## config.mk

```make
export PLATFORM = ihp-sg13g2
export DESIGN_NAME = fetch_unit
export DESIGN_NICKNAME = d
export VERILOG_FILES = /design/src/rtl/fetch_pkg.sv /design/src/rtl/fetch_skid_buf.sv /design/src/rtl/fetch_unit.sv
export SDC_FILE = /design/constraint.sdc
export NUM_CORES = 1
export LEC_CHECK = 0
export CAP_MARGIN = 20
export CORE_ASPECT_RATIO = 1.1
export CORE_MARGIN = 20
export CORE_UTILIZATION = 57
export DETAILED_ROUTE_END_ITERATION = 12
export DONT_BUFFER_PORTS = 1
export GPL_TIMING_DRIVEN = 0
export PLACE_DENSITY = 0.76
export SLEW_MARGIN = 20
export SYNTH_ARGS = -nofsm -noshare
export SYNTH_HDL_FRONTEND = slang
export SYNTH_HIERARCHICAL = 1
export SYNTH_SLANG_ARGS = --single-unit
```

## constraint.sdc

```tcl
create_clock -name clk -period 2.4 [get_ports clk]
set_clock_uncertainty 0.05 [all_clocks]
set_input_delay 0.24 -clock clk [delete_from_list [all_inputs] [get_ports clk]]
set_output_delay 0.24 -clock clk [all_outputs]
set_load 0.005 [all_outputs]
```

## src/rtl/fetch_pkg.sv

```systemverilog
// fetch_pkg: shared types and constants for the instruction-fetch sequencer.
package fetch_pkg;
  typedef enum logic [1:0] {BOOT = 2'd0, FETCH = 2'd1, WAIT = 2'd2} fetch_state_e;
  typedef struct packed {
    logic [31:0] pc;
    logic [31:0] instr;
  } fetch_entry_t;
  localparam logic [31:0] NOP_INSTR = 32'h0000_0013;
  localparam logic [31:0] PC_STEP = 32'd4;
endpackage

```

## src/rtl/fetch_skid_buf.sv

```systemverilog
// fetch_skid_buf: one-entry {pc, instr} holding slot with synchronous flush.
module fetch_skid_buf
  import fetch_pkg::*;
(
  input  logic         clk,
  input  logic         rstn,
  input  logic         flush,
  input  logic         push,
  input  logic         pop,
  input  fetch_entry_t din,
  output logic         full,
  output fetch_entry_t dout
);
  always_ff @(posedge clk or negedge rstn)
    if (!rstn) begin
      full <= 1'b0;
      dout <= '0;
    end else if (flush) begin
      full <= 1'b0;
    end else if (push) begin
      full <= 1'b1;
      dout <= din;
    end else if (pop) begin
      full <= 1'b0;
    end
endmodule

```

## src/rtl/fetch_unit.sv

```systemverilog
// fetch_unit: PC sequencer with one outstanding imem read, redirects and decode backpressure.
// Optional misaligned-redirect trap enabled by defining FETCH_MISALIGN_EN.
module fetch_unit
  import fetch_pkg::*;
#(
  parameter logic [31:0] RESET_PC  = 32'h0000_3000,
  parameter logic [31:0] NOP_INSTR = fetch_pkg::NOP_INSTR
) (
  input  logic        clk,
  input  logic        rstn,
  input  logic [31:0] pc_q,
  output logic [31:0] pc_next,
  output logic        pc_wen,
  output logic        imem_req_valid,
  input  logic        imem_req_ready,
  output logic [31:0] imem_addr,
  input  logic        imem_rsp_valid,
  input  logic [31:0] imem_rsp_data,
  input  logic        redirect_valid,
  input  logic [31:0] redirect_pc,
  output logic        id_valid,
  input  logic        id_ready,
  output logic [31:0] id_pc,
  output logic [31:0] id_instr,
  output logic        exc_misalign
);
  fetch_state_e state, state_nxt;
  fetch_entry_t skid_q;
  logic        kill, kill_nxt, exc_q;
  logic        redir, hs, rsp, rsp_take, out_free, skid_full, skid_push, skid_pop;
  logic [31:0] req_pc, instr_q, redir_target;
  assign redir          = redirect_valid && state != BOOT;
  assign imem_req_valid = state == FETCH && !skid_full && !redirect_valid && !exc_q;
  assign imem_addr      = pc_q;
  assign hs             = imem_req_valid && imem_req_ready;
  assign rsp            = state == WAIT && imem_rsp_valid;
  assign rsp_take       = rsp && !kill && !redir;
  assign out_free       = !id_valid || id_ready;
  assign skid_push      = rsp_take && !out_free;
  assign skid_pop       = !redir && skid_full && out_free;
  // BOOT is the reset state, so the write enable is also masked by rstn itself
  assign pc_wen         = rstn && (state == BOOT || redir || hs);
  assign pc_next        = state == BOOT ? RESET_PC : redir ? redir_target : pc_q + PC_STEP;
  assign id_instr       = id_valid ? instr_q : NOP_INSTR;
  assign exc_misalign   = exc_q;
`ifdef FETCH_MISALIGN_EN
  assign redir_target = redirect_pc;
  always_ff @(posedge clk or negedge rstn)
    if (!rstn) exc_q <= 1'b0;
    else if (redir && |redirect_pc[1:0]) exc_q <= 1'b1;
`else
  assign redir_target = redirect_pc & ~32'd3;
  assign exc_q        = 1'b0;
`endif
  always_comb begin
    state_nxt = state == BOOT  ? FETCH :
                state == FETCH ? (hs ? WAIT : FETCH) :
                                 (imem_rsp_valid ? FETCH : WAIT);
    // a redirect with the response already here drops it directly, no kill needed
    kill_nxt  = redir       ? (kill || (state == WAIT && !imem_rsp_valid)) :
                (rsp && kill) ? 1'b0 : kill;
  end
  always_ff @(posedge clk or negedge rstn)
    if (!rstn) begin
      state    <= BOOT;
      kill     <= 1'b0;
      req_pc   <= '0;
      id_valid <= 1'b0;
      id_pc    <= '0;
      instr_q  <= NOP_INSTR;
    end else begin
      state <= state_nxt;
      kill  <= kill_nxt;
      if (hs) req_pc <= pc_q;
      if (redir) id_valid <= 1'b0;
      else if (out_free) begin
        id_valid <= skid_full || rsp_take;
        if (skid_full) begin
          id_pc   <= skid_q.pc;
          instr_q <= skid_q.instr;
        end else if (rsp_take) begin
          id_pc   <= req_pc;
          instr_q <= imem_rsp_data;
        end
      end
    end
  fetch_skid_buf u_skid (
    .clk  (clk),
    .rstn (rstn),
    .flush(redir),
    .push (skid_push),
    .pop  (skid_pop),
    .din  ('{pc: req_pc, instr: imem_rsp_data}),
    .full (skid_full),
    .dout (skid_q)
  );
endmodule

```

Word-level counts from Yosys, hierarchy flattened
Cells that the tools add are included.
W data, S select, Z words.
{ "totals": {"ff_bits": 165, "in_bits": 102, "output_inout_bits": 132, "word_cells": 64} }
{ "classes": {"add_sub_neg": 1, "eq_ne": 2, "mux": 18, "bitwise": 1, "reduce_logical": 33} }
{ "ops": {"columns": ["cell", "count"], "rows": [
  ["$mux W32", 7],
  ["$add A32 B3 Y32 const B", 1],
  ["$logic_and A1 B1 Y1", 13],
  ["$mux W2", 4],
  ["$reduce_bool A2 Y1", 4],
  ["$logic_not A1 Y1", 7],
  ["$mux W1", 7],
  ["$logic_or A1 B1 Y1", 5],
  ["$reduce_and A3 Y1", 1],
  ["$reduce_bool A3 Y1", 1],
  ["$eq A2 B1 Y1 const B", 1],
  ["$eq A2 B2 Y1 const B", 1],
  ["$logic_not A2 Y1", 1],
  ["$reduce_and A2 Y1", 1],
  ["$not A1 Y1", 1]
]} }

Longest topological paths before layout
Gate-level depths: netlist of the first run.
{ "logic_depth": {"word_depth": 8, "depth_mapped": 8, "depth_no_buf": 5} }

Hierarchy
Netlist of the first run, hierarchy kept.
{ "modules_own_cells": {"columns": ["mod", "instances", "cells_per_inst", "area_per_inst_um2", "seq_area_each_um2"], "rows": [
  ["fetch_unit", 1, 573, 10701.3, 4898.9],
  ["fetch_skid_buf", 1, 140, 4677.5, 3184.3]
]} }

Worst setup path before layout of the first run
No wires, ideal clock.
{ "synth_timing": {"path_kind": "input port to output port", "from": "input port pc_q[2]", "to": "output port pc_next[29]", "t_arrival_ps": 1177, "required_ps": 2110, "setup_slack_ps": 933, "stages": 8, "path_buffers": 3, "path_cell_list": "buf_8 and4_1 buf_8 nand4_1 buf_4 nor4_1 mux2_1 nor2_1"} }
{ "synth_between": {"elab_chain_cells": 3} }
{ "synth_rtl": {"columns": ["item", "line", "source"], "rows": [
  ["start: declaration", "fetch_unit.sv:11", "input logic [31:0] pc_q,"],
  ["$add A32 B3 Y32", "fetch_unit.sv:43", "assign pc_next = state == BOOT ? RESET_PC : redir ? redir_target : pc_q + PC_STEP;"],
  ["$mux W32 (2 in series)", "fetch_unit.sv:43", null],
  ["end: declaration", "fetch_unit.sv:12", "output logic [31:0] pc_next,"]
]} }
Every way passes these cells.

Worst setup path after layout of the first run
{ "layout_timing": {"from": "register id_valid", "to": "register u_skid/dout[7] in the netlist's numbering"} }
{ "layout_between": {"elab_chain_cells": 5} }
{ "layout_rtl": {"columns": ["item", "line", "source"], "rows": [
  ["start: declaration", "fetch_unit.sv:21", "output logic id_valid,"],
  ["start signal: assignment", "fetch_unit.sv:77", "id_valid <= skid_full || rsp_take;"],
  ["$logic_not A1 Y1", "fetch_unit.sv:38", "assign out_free = !id_valid || id_ready;"],
  ["$logic_or A1 B1 Y1", "fetch_unit.sv:38", null],
  ["$logic_not A1 Y1", "fetch_unit.sv:39", "assign skid_push = rsp_take && !out_free;"],
  ["$logic_and A1 B1 Y1", "fetch_unit.sv:39", null],
  ["net skid_push", "fetch_unit.sv:30", "logic redir, hs, rsp, rsp_take, out_free, skid_full, skid_push, skid_pop;"],
  ["$reduce_and A2 Y1 (no line)", null, null],
  ["end signal: assignment", "fetch_skid_buf.sv:22", "dout <= din;"],
  ["end: declaration", "fetch_skid_buf.sv:12", "output fetch_entry_t dout"]
]} }
The timed path passes the listed nets, and every way through them passes these cells.
A chain may end at the register's enable or synchronous reset.

==> qor.log, run 1 <==
INFO  outcome        run_status=finished with violations
INFO  outcome        violations=negative hold slack, max-fanout violations
INFO  placement      dp_cells=752
INFO  layout         drive_above_1_share=0.103
INFO  yosys          mappedNetlistArea=15400um^2
INFO  layout         final_core_utilization=0.705
INFO  worst_setup_path required_arrival_time_at_the_worst_endpoint=2.60ns
INFO  worst_setup_path worst-setup-path-type=flip-flop to flip-flop
INFO  clock_network  insertion_delay=0.37ns
INFO  layout         total_non_filler_cell_area_in_the_finished_layout=18300um^2
INFO  worst_setup_path cp_data_arrival_time=2.33ns
INFO  power          switching_fraction_of_total_power=0.163
INFO  job            number_of_max_capacitance_violations_reported=0
INFO  global_routing gr-total-overflow=0
INFO  sta            timing.max_slew.rel_slack=0.834
INFO  clock_network  cts_made_buffers=49
INFO  layout         design.final.nets=974
INFO  clock_network  htree_levels=5
INFO  clock_network  clock_tree_from_tritoncts=built
INFO  worst_setup_path worst-path-max-fanout=8
INFO  die            starting_density_of_the_core=0.593
INFO  worst_setup_path start_of_the_worst_register_to_register_path=id_valid
INFO  sta            fanout_violations=1
INFO  sta            timing.hold.ws=-0.0450ns
INFO  worst_setup_path path_delay_family=buffers and inverters
INFO  sta            timing.setup.tns=0ns
INFO  drt            remaining_antenna_violation_count_after_routing=0
INFO  die            die_h=212um
INFO  power          p_switching=1230uW
INFO  power          comb_power_share=0.070
INFO  sta            finalSetupViolCount=0
INFO  yosys          synth_fp_nets=815
INFO  yosys          synthDistinctLibCells=33
INFO  worst_setup_path cp.buffers_inverters=5
INFO  worst_setup_path cell_by_cell_listing_of_the_critical_path=buf_1 -> nand2b_1 -> nand2b_1 -> nor3_1 -> nor2b_2 -> buf_8 -> buf_2 -> buf_16 -> buf_1 -> mux2_1
INFO  yosys          syn_inst=713
INFO  worst_setup_path critical_path.slowest_cell=sg13g2_buf_2
INFO  drt            drt_wl_total=34500um
INFO  clock_network  worst_setup_hold_path_clk_slew=0.03ns
INFO  die            die-width=197um
INFO  global_routing via_count_of_the_first_global_routing_pass=6420
INFO  sta            unrepaired_setup_endpoints_after_global_routing=no
INFO  global_routing globalRouteTotalUtil=0.109
INFO  yosys          synth_seq_area_share=0.526
INFO  worst_setup_path critical_path.max_stage_delay=0.27ns
INFO  power          worst_ir_drop_vdd=5.41mV
INFO  die            ios=234
INFO  worst_setup_path critical_path.startpoint=id_valid
INFO  yosys          synthesis.yosys.warnings=4
INFO  sta            timing.fmax=469MHz
INFO  layout         synthToLayoutAreaGrowth=19.0%
INFO  power          sequentialPowerShare=0.548
INFO  worst_hold_path worstHoldPathType=input port to async pin
INFO  power          power.density_cell_area=413nW/um^2
INFO  power          power.internal=6320uW
INFO  layout         final_cell_count_no_fill=875
INFO  placement      dp_hpwl=24300um
INFO  sta            worstMarginPinSlew=0.416ns
INFO  drt            post_drt_wl_per_cell=39.5um
INFO  sta            finalCriticalPeriod=2.13ns
INFO  drt            vias=6047
INFO  layout         n_antenna_cell=0
INFO  placement      placedInstanceArea=15700um^2
INFO  drt            detail_route.iter0.violations=347
INFO  die            tap_cells=0
INFO  yosys          post_synth.cell_area_avg=21.6um^2
INFO  sta            finalHoldViolations=23
INFO  sta            fin_crit_sh=0.889
INFO  drt            drc=0
INFO  worst_setup_path setup.worst_path.start_class=flip-flop
INFO  sta            timing.final.max_slew_violations=0
INFO  clock_network  clk_path_buf_depth=3
INFO  drt            detailedRoute.firstPassIterationCount=4
INFO  die            fp-row-count=44
INFO  drt            drt-vias-per-instance=6.91
INFO  global_routing grt_start_max_net_pins=166
INFO  placement      place.gp.congestion=0.647
INFO  global_routing grt_pass1_wl=50800um
INFO  clock_network  count_of_buffers_added_by_post_cts_timing_repair_for_setup=0
INFO  yosys          synth_ff_type=sg13g2_dfrbpq_1
INFO  global_routing grt_antenna_before_repair=0
INFO  clock_network  ctsRootBufferMaster=sg13g2_buf_8
INFO  power          cellLeakagePower=0.644uW
INFO  placement      placement.io_buffers=0
INFO  worst_setup_path setup.worst_path.end_class=flip-flop
INFO  power          clock_group_share_of_total_power=0.382
INFO  yosys          number_of_flip_flops_and_latches_in_the_synthesized_netlist=165
INFO  die            die_footprint=41700um^2
INFO  die            coreArea=25900um^2
INFO  clock_network  tritoncts_num_sinks=165
## synthesized netlist by cell type (6+ instances only)
master / number / share of area
sg13g2_a21oi_1: 13 / 0.0077
sg13g2_a221oi_1: 10 / 0.0094
sg13g2_and2_1: 33 / 0.019
sg13g2_and4_1: 8 / 0.0076
sg13g2_buf_1: 51 / 0.024
sg13g2_buf_16: 6 / 0.018
sg13g2_buf_2: 13 / 0.0077
sg13g2_buf_4: 10 / 0.0094
sg13g2_dfrbpq_1: 165 / 0.53
sg13g2_inv_1: 14 / 0.0050
sg13g2_mux2_1: 214 / 0.25
sg13g2_nand2_1: 28 / 0.013
sg13g2_nand2b_1: 8 / 0.0047
sg13g2_nand3_1: 8 / 0.0047
sg13g2_nor2_1: 28 / 0.013
sg13g2_nor3_1: 17 / 0.010
sg13g2_o21ai_1: 33 / 0.019
sg13g2_xnor2_1: 12 / 0.011
sg13g2_xor2_1: 7 / 0.0066
## layout by cell type (no fill, tap or decap), types with 5 or more instances in the layout
cell,Yosys,final
sg13g2_mux2_1,214,214
sg13g2_dfrbpq_1,165,165
sg13g2_buf_1,51,92
sg13g2_dlygate4sd3_1,0,66
sg13g2_buf_8,4,37
sg13g2_and2_1,33,33
sg13g2_o21ai_1,33,33
sg13g2_nand2_1,28,28
sg13g2_nor2_1,28,28
sg13g2_buf_16,6,22
sg13g2_inv_1,14,19
sg13g2_nor3_1,17,17
sg13g2_buf_2,13,14
sg13g2_a21oi_1,13,13
sg13g2_xnor2_1,12,12
sg13g2_buf_4,10,10
sg13g2_a221oi_1,10,10
sg13g2_and4_1,8,8
sg13g2_nand3_1,8,8
sg13g2_nand2b_1,8,8
sg13g2_xor2_1,7,7
sg13g2_nor4_1,5,5
## final cells by class
type | instances | area (um^2)
plain buffers | 84 | 1000
fillers | 1055 | 7650
tie cells | 1 | 7.26
clock inverters | 5 | 27.2
flip-flops and latches | 165 | 8080
repair buffers | 108 | 1380
inverters | 15 | 83.5
clock buffers | 49 | 1500
multi-input cells | 448 | 6210
## power by group through the flow
stage                     Clock, uW  Sequential [uW]  Combinational, uW
after global routing           3030             4160                565
after floorplan                   0             4120                354
after global placement            0             4160                416
final                          2890             4140                525
after CTS                      2900             4140                514
after detailed placement          0             4170                439
## repair_timing
action	4_1_cts	5_1_grt
hold endpoints to repair	68	2
gates resized for setup	1	0
endpoints found under the setup margin	48	0
hold buffers	64	2
## sequential cells by signal, indices dropped and copies added (netlist names)
register,flops
u_skid/dout,64
id_pc,32
instr_q,32
req_pc,32
state,2
id_valid,1
kill,1
u_skid/full,1
## routing by layer
metal	wire, um	GRT usage	up-vias	share of wire
Metal2	17700	0.265	2969	0.51
Metal4	756	0.000852	5	0.022
Metal1	-	-	2928	-
Metal5	27	0	-	0.00078
Metal3	16000	0.179	145	0.46
## logic make-up after synthesis
| family | synth area share |
|---|---|
| mux | 0.255 |
| flops | 0.526 |
| simple gates | 0.0925 |
| buf+inv | 0.0704 |
| compound gates | 0.0380 |
| xor+xnor | 0.0179 |
| other cells | 0.000472 |
## worst paths after layout
path                                        to  slack, ns  cells after the start
worst max register to register  u_skid/dout[7]       0.27                     10
worst min-delay path                req_pc[21]      -0.04                      0
worst min register to register      req_pc[28]       0.26                      2
max in group asynchronous            id_pc[24]       1.83                      1
min in group clk                    instr_q[4]       0.02                      2
worst max-delay path            u_skid/dout[7]       0.27                     10
## per-stage QoR
step	hold slack, ns	power (uW)	setup WS (ns)
final	-0.0450	7550	0.266
after global routing	0.00720	7750	0.0531
after CTS	0.00141	7550	0.179
after detailed placement	0.251	4610	-0.0210
after global placement	0.237	4570	0.811
after floorplan	0.222	4480	0.933
Power figures use the tool's default switching activity.
==> run 2, diff against run 1 <==
--- a/config.mk
+++ b/config.mk
@@ -13,6 +13,7 @@
 export DONT_BUFFER_PORTS = 1
 export GPL_TIMING_DRIVEN = 0
 export PLACE_DENSITY = 0.76
+export REMOVE_ABC_BUFFERS = 1
 export SLEW_MARGIN = 20
 export SYNTH_ARGS = -nofsm -noshare
 export SYNTH_HDL_FRONTEND = slang
==> constraint.sdc (replaced) <==
create_clock -name clk -period 2.4 [get_ports clk]
set_clock_uncertainty 0.05 [all_clocks]
set_input_delay 0.24 -clock clk [delete_from_list [all_inputs] [get_ports clk]]
set_output_delay 0.24 -clock clk [all_outputs]
set_load 0.1 [all_outputs]
==> run 2 against run 1 <==
  * The flow finishes with violations (negative hold slack, max-fanout violations, negative setup slack)
  * Final cell count down 5.8%
  * Design area decreased by 3.0%
  * Flip-flop and latch count is the same
  * Wire length shrank 5.7%
  * Setup slack got worse by 0.40 ns
  * Count of clock-buffer cells in the layout is the same
  * Via count down 1.7%
  * Critical endpoint is now pc_wen
==> qor.log, run 2 (synthesized netlist as in run 1, its figures left out) <==
INFO  placement      placement.io_buffers=0
INFO  sta            unrepaired_setup_endpoints_after_global_routing=yes
INFO  global_routing grt_antenna_before_repair=0
INFO  worst_setup_path setup.worst_path.start_class=flip-flop
INFO  drt            drc=0
INFO  worst_setup_path start_of_the_worst_register_to_register_path=u_skid/full
INFO  clock_network  insertion_delay=0.37ns
INFO  worst_setup_path critical_path.slowest_cell=sg13g2_nor4_2
INFO  layout         layout_commonest_cell=sg13g2_mux2_1
INFO  clock_network  clk_path_buf_depth=3
INFO  worst_setup_path ff2ff_setup_slack=0.13ns
INFO  global_routing grt_pass1_wl=48300um
INFO  worst_setup_path path_delay_family=simple AND/OR/NAND/NOR gates
INFO  drt            detailedRoute.firstPassIterationCount=4
INFO  die            ios=234
INFO  outcome        violations=negative hold slack, max-fanout violations, negative setup slack
INFO  drt            vias=5942
INFO  die            die-width=197um
INFO  worst_setup_path cell_by_cell_listing_of_the_critical_path=buf_8 -> buf_16 -> nor4_2 -> nand2_1 -> buf_8 -> buf_16 -> a21oi_2
INFO  layout         largest_register_by_flop_count=u_skid/dout
INFO  layout         n_antenna_cell=0
INFO  sta            timing.final.max_slew_violations=0
INFO  sta            timing.hold.ws=-0.0428ns
INFO  sta            fin_ws=-0.131ns
INFO  power          power.density_cell_area=444nW/um^2
INFO  sta            timing.max_slew.rel_slack=0.451
INFO  worst_setup_path crit_cells=7
INFO  clock_network  tritoncts_num_sinks=165
INFO  die            starting_density_of_the_core=0.593
INFO  clock_network  ctsRootBufferMaster=sg13g2_buf_8
INFO  sta            fanout_violations=1
INFO  clock_network  htree_levels=5
INFO  clock_network  clock_tree_from_tritoncts=built
INFO  die            die_footprint=41700um^2
INFO  layout         num-fill-cells=1035
INFO  layout         synthToLayoutAreaGrowth=15.4%
INFO  die            die_h=212um
INFO  layout         drive_above_1_share=0.0922
INFO  sta            worstMarginPinSlew=1.38ns
INFO  layout         final_cell_count_no_fill=824
INFO  placement      place.gp.congestion=0.621
INFO  global_routing gr-total-overflow=0
INFO  die            fp-row-count=44
INFO  power          cellLeakagePower=0.677uW
INFO  drt            detail_route.iter0.violations=389
INFO  die            tap_cells=0
INFO  worst_setup_path critical_path.startpoint=u_skid/full
INFO  job            number_of_max_capacitance_violations_reported=0
INFO  sta            finalSetupViolCount=1
INFO  worst_hold_path worstHoldPathType=input port to async pin
INFO  clock_network  cts_made_buffers=49
INFO  worst_setup_path critical_path.endpoint=pc_wen
INFO  sta            finalHoldViolations=103
INFO  worst_setup_path critical_path.max_stage_delay=0.76ns
INFO  power          power=7870uW
INFO  worst_setup_path required_arrival_time_at_the_worst_endpoint=2.11ns
INFO  die            coreArea=25900um^2
INFO  global_routing globalRouteTotalUtil=0.102
INFO  outcome        run_status=finished with violations
INFO  drt            post_drt_wl_per_cell=39.5um
INFO  sta            fin_crit_sh=1.05
INFO  sta            finalCriticalPeriod=2.53ns
INFO  worst_setup_path r2r_cells=9
INFO  placement      dp_hpwl=22000um
INFO  worst_setup_path worst-path-max-fanout=4
INFO  sta            timing.setup.tns=-0.131ns
INFO  worst_setup_path worst-setup-path-type=flip-flop to output pin
INFO  worst_setup_path cp_data_arrival_time=2.24ns
INFO  worst_setup_path worst_flop_to_flop_path_endpoint=req_pc[2]
INFO  placement      dp_cells=694
INFO  global_routing via_count_of_the_first_global_routing_pass=6253
INFO  layout         design.final.nets=923
INFO  clock_network  worst_setup_hold_path_clk_slew=0.03ns
INFO  power          worst_ir_drop_vdd=3.65mV
INFO  worst_setup_path setup.worst_path.end_class=output pin
INFO  drt            remaining_antenna_violation_count_after_routing=0
INFO  drt            drt_wl_total=32600um
INFO  layout         largest_register_ff_count=64
INFO  global_routing grt_start_max_net_pins=164
INFO  sta            timing.fmax=395MHz
INFO  worst_setup_path cp.buffers_inverters=4
INFO  drt            drt-vias-per-instance=7.21
INFO  layout         final_cell_mix=214 x sg13g2_mux2_1, 164 x sg13g2_dfrbpq_1, 69 x sg13g2_dlygate4sd3_1
[run 2: changes by cell type in the layout (fill, tap and decap cells not counted), moves of 3 or more]
cell,before,now
sg13g2_buf_16,22,18
sg13g2_dlygate4sd3_1,66,69
sg13g2_nor3_2,1,5
sg13g2_buf_2,14,6
sg13g2_buf_1,92,61
sg13g2_nor3_1,17,13
sg13g2_buf_4,10,0
[run 2: repair_timing]
item | CTS | global route
setup endpoints to repair | 50 | 16
setup buffers | 3 | 6
hold endpoints to repair | 73 | 4
gates resized for setup | 25 | 7
pin swaps | 5 | 5
hold buffers | 68 | 1
[run 2: layout make-up]
| class | count | area, um^2 | share of cell area |
|---|---|---|---|
| clock buffer | 49 | 1500 | 0.0848 |
| timing repair buffer | 141 | 1790 | 0.101 |
| tie | 1 | 7.26 | 0.000409 |
| sequential | 165 | 8080 | 0.456 |
| multi-input combinational | 448 | 6250 | 0.352 |
| inverter | 15 | 85.3 | 0.00481 |
| clock inverter | 5 | 27.2 | 0.00153 |
[run 2: per-layer routing]
layer | vias up | wire [um] | GRT usage
Metal1 | 2829 | - | -
Metal3 | 166 | 15900 | 0.176
Metal4 | 2 | 1160 | 0.00277
Metal5 | - | 0 | 0
Metal2 | 2945 | 15500 | 0.237
[run 2: metrics by stage]
stage                     instance area (um^2)   util  setup slack, ns
after floorplan                          14400      -            -2.95
after global placement                   14400  0.554            -4.31
after detailed placement                 14900  0.572            -1.51
after CTS                                17600  0.679           -0.235
after global routing                     17700  0.684           -0.238
final                                    17700  0.684           -0.131
[run 2: worst min-delay path by stage]
stage | endpoint | from | cells past startpoint | slack [ns]
6_report | req_pc[20] | rstn | 0 | -0.04
5_1_grt | instr_q[0] | imem_rsp_data[0] | 2 | 0.002
4_1_cts | instr_q[4] | imem_rsp_data[4] | 2 | 0.005
3_5_place_dp | req_pc[21] | req_pc[21] | 2 | 0.24
3_3_place_gp | req_pc[15] | req_pc[15] | 2 | 0.23
2_1_floorplan | req_pc[11] | req_pc[11] | 2 | 0.22
[run 2: power breakdown]
part / internal (uW) / total [uW] / switching, uW
combinational: 308 / 767 / 458
sequential: 4020 / 4230 / 202
clock: 1980 / 2880 / 899
==> run 3, diff against run 2 <==
--- a/config.mk
+++ b/config.mk
@@ -5,16 +5,16 @@
 export SDC_FILE = /design/constraint.sdc
 export NUM_CORES = 1
 export LEC_CHECK = 0
+export BUFFER_PORTS_ARGS = -buffer_cell sg13g2_buf_4
 export CAP_MARGIN = 20
 export CORE_ASPECT_RATIO = 1.1
 export CORE_MARGIN = 20
 export CORE_UTILIZATION = 57
 export DETAILED_ROUTE_END_ITERATION = 12
-export DONT_BUFFER_PORTS = 1
 export GPL_TIMING_DRIVEN = 0
-export PLACE_DENSITY = 0.76
+export PLACE_DENSITY = 0.86
 export REMOVE_ABC_BUFFERS = 1
-export SLEW_MARGIN = 20
+export SLEW_MARGIN = 25
 export SYNTH_ARGS = -nofsm -noshare
 export SYNTH_HDL_FRONTEND = slang
 export SYNTH_HIERARCHICAL = 1
==> run 3 against run 2 <==
  * The flow finishes with violations (max-fanout violations)
  * Utilization is 9.6 points higher
  * Power rose by 4.8%
  * Combinational power rose by 58%
  * Non-clock buffer count rose by 206
  * Largest cell class unchanged
  * Flip-flop and latch count is the same
  * Largest power group unchanged
  * Setup slack better by 0.35 ns
  * Hold slack better by 0.055 ns
  * Clock power is essentially flat
  * Sequential power is 2% lower
==> qor.log, run 3 (synthesized netlist as in run 1, its figures left out) <==
INFO  sta            finalHoldViolations=0
INFO  layout         final_cell_count_no_fill=1030
INFO  clock_network  clk_path_buf_depth=3
INFO  layout         n_antenna_cell=0
INFO  sta            timing.max_slew.rel_slack=0.881
INFO  power          worst_ir_drop_vdd=5.30mV
INFO  drt            detailedRoute.firstPassIterationCount=4
INFO  global_routing globalRouteTotalUtil=0.115
INFO  placement      dp_cells=963
INFO  power          power.density_cell_area=408nW/um^2
INFO  layout         sequential_cell_area=8080um^2
INFO  sta            fin_ws=0.224ns
INFO  drt            drt_wl_total=36800um
INFO  worst_setup_path ff2ff_setup_slack=0.22ns
INFO  drt            drt-vias-per-instance=6.49
INFO  clock_network  insertion_delay=0.37ns
INFO  placement      place.gp.congestion=0.619
INFO  placement      dp_hpwl=28400um
INFO  layout         largest_register_by_flop_count=u_skid/dout
INFO  layout         final_cell_mix=230 x sg13g2_buf_4, 214 x sg13g2_mux2_1, 165 x sg13g2_dfrbpq_1
INFO  worst_setup_path r2r_cells=10
INFO  global_routing grt_util_metal2=0.290
INFO  sta            timing.fmax=459MHz
INFO  job            number_of_max_capacitance_violations_reported=0
INFO  sta            timing.hold.ws=0.0119ns
INFO  global_routing grt_util_metal4=0.00106
INFO  outcome        violations=max-fanout violations
INFO  clock_network  cts_made_buffers=49
INFO  drt            remaining_antenna_violation_count_after_routing=0
INFO  worst_hold_path worstHoldPathType=input port to flip-flop
INFO  drt            drc=0
INFO  worst_setup_path setup.worst_path.start_class=flip-flop
INFO  worst_hold_path hold_path.startpoint=imem_req_ready
INFO  die            die_h=212um
INFO  global_routing grt_antenna_before_repair=0
INFO  worst_setup_path cp_data_arrival_time=2.37ns
INFO  layout         design.final.nets=1129
INFO  clock_network  htree_levels=5
INFO  sta            fanout_violations=1
INFO  worst_hold_path hold_path_end=state[0]
INFO  sta            timing.final.max_slew_violations=0
INFO  drt            post_drt_wl_per_cell=35.7um
INFO  worst_setup_path setup.worst_path.end_class=flip-flop
INFO  die            die_footprint=41700um^2
INFO  clock_network  tritoncts_num_sinks=165
INFO  layout         drive_above_1_share=0.279
INFO  die            tap_cells=0
INFO  clock_network  ctsRootBufferMaster=sg13g2_buf_8
INFO  clock_network  worst_setup_hold_path_clk_slew=0.03ns
INFO  clock_network  count_of_buffers_added_by_post_cts_timing_repair_for_setup=0
INFO  layout         multi_input_comb_area=6220um^2
INFO  sta            unrepaired_setup_endpoints_after_global_routing=no
INFO  worst_hold_path hold_depth=2
INFO  die            starting_density_of_the_core=0.593
INFO  worst_setup_path worst_flop_to_flop_path_endpoint=instr_q[15]
INFO  placement      post-place-ws=0.0418ns
INFO  worst_setup_path worst-setup-path-type=flip-flop to flip-flop
INFO  die            fp-row-count=44
INFO  global_routing gr-total-overflow=0
INFO  die            ios=234
INFO  global_routing global_route.usage.metal3=0.181
INFO  layout         synthToLayoutAreaGrowth=31.5%
INFO  clock_network  clock_tree_from_tritoncts=built
INFO  worst_setup_path start_of_the_worst_register_to_register_path=state[1]
INFO  outcome        run_status=finished with violations
INFO  global_routing grt_start_max_net_pins=17
INFO  global_routing via_count_of_the_first_global_routing_pass=7047
INFO  sta            worstMarginPinSlew=0.298ns
INFO  worst_setup_path required_arrival_time_at_the_worst_endpoint=2.59ns
INFO  sta            fin_crit_sh=0.907
INFO  power          power=8250uW
INFO  worst_setup_path worst-path-max-fanout=8
INFO  drt            detail_route.iter0.violations=349
INFO  global_routing busiest_layer=Metal2
INFO  layout         layout_commonest_cell=sg13g2_buf_4
INFO  layout         num-fill-cells=951
INFO  layout         largest_register_ff_count=64
INFO  sta            finalSetupViolCount=0
INFO  power          cellLeakagePower=0.557uW
INFO  drt            vias=6685
INFO  die            coreArea=25900um^2
INFO  placement      placement.io_buffers=230
INFO  global_routing grt_pass1_wl=54600um
INFO  sta            finalCriticalPeriod=2.18ns
INFO  die            die-width=197um
==> run 3: worst max-delay path: stages, from the launching register on <==
cell,delay [ns]
sg13g2_dfrbpq_1,0.24
sg13g2_inv_1,0.14
sg13g2_buf_1,0.20
sg13g2_a22oi_1,0.12
sg13g2_o21ai_1,0.09
sg13g2_nand2_1,0.06
sg13g2_buf_1,0.17
sg13g2_buf_1,0.20
sg13g2_buf_1,0.24
sg13g2_buf_1,0.29
sg13g2_mux2_1,0.24
==> run 3: metrics by stage <==
step / util / cell area, um^2 / TNS, ns
6_report: 0.780 / 20200 / 0
5_1_grt: 0.780 / 20200 / 0
4_1_cts: 0.773 / 20100 / 0
3_5_place_dp: 0.712 / 18500 / 0
3_3_place_gp: 0.683 / 17700 / -245.82
2_1_floorplan: - / 14400 / -156.20
==> run 3: layer usage <==
metal | wire, um | vias up
Metal5 | 0 | -
Metal4 | 1160 | 0
Metal3 | 16400 | 179
Metal2 | 19200 | 3270
Metal1 | - | 3236
==> run 3: how the worst max path moves through the flow <==
stage | end | from | slack (ns) | cells past startpoint
CTS | pc_wen | state[0] | 0.14 | 8
global placement | instr_q[18] | u_skid/full | -2.40 | 4
floorplan | pc_wen | u_skid/full | -2.95 | 3
detailed placement | instr_q[15] | redirect_valid | 0.04 | 13
global route | u_skid/dout[6] | id_valid | 0.07 | 11
finish | instr_q[15] | state[1] | 0.22 | 10
==> run 3: power breakdown <==
| group | internal [uW] | switching, uW | total (uW) |
|---|---|---|---|
| logic | 455 | 755 | 1210 |
| clock network | 1980 | 930 | 2910 |
| registers | 4020 | 109 | 4130 |
| total | 6460 | 1790 | 8250 |
==> run 3: timing repair <==
action                                 CTS  global route
setup endpoints to repair                0             1
resized for setup                        0             1
endpoints found under the hold margin    4             9
hold buffers                             4             9
==> run 3: cell type report <==
| type | instances | share of cell area |
|---|---|---|
| clock inverters | 5 | 0.00135 |
| clock buffers | 49 | 0.0744 |
| multi-input cells | 448 | 0.307 |
| repair buffers | 347 | 0.213 |
| inverters | 15 | 0.00413 |
| flip-flops and latches | 165 | 0.400 |
| tie cells | 1 | 0.000359 |
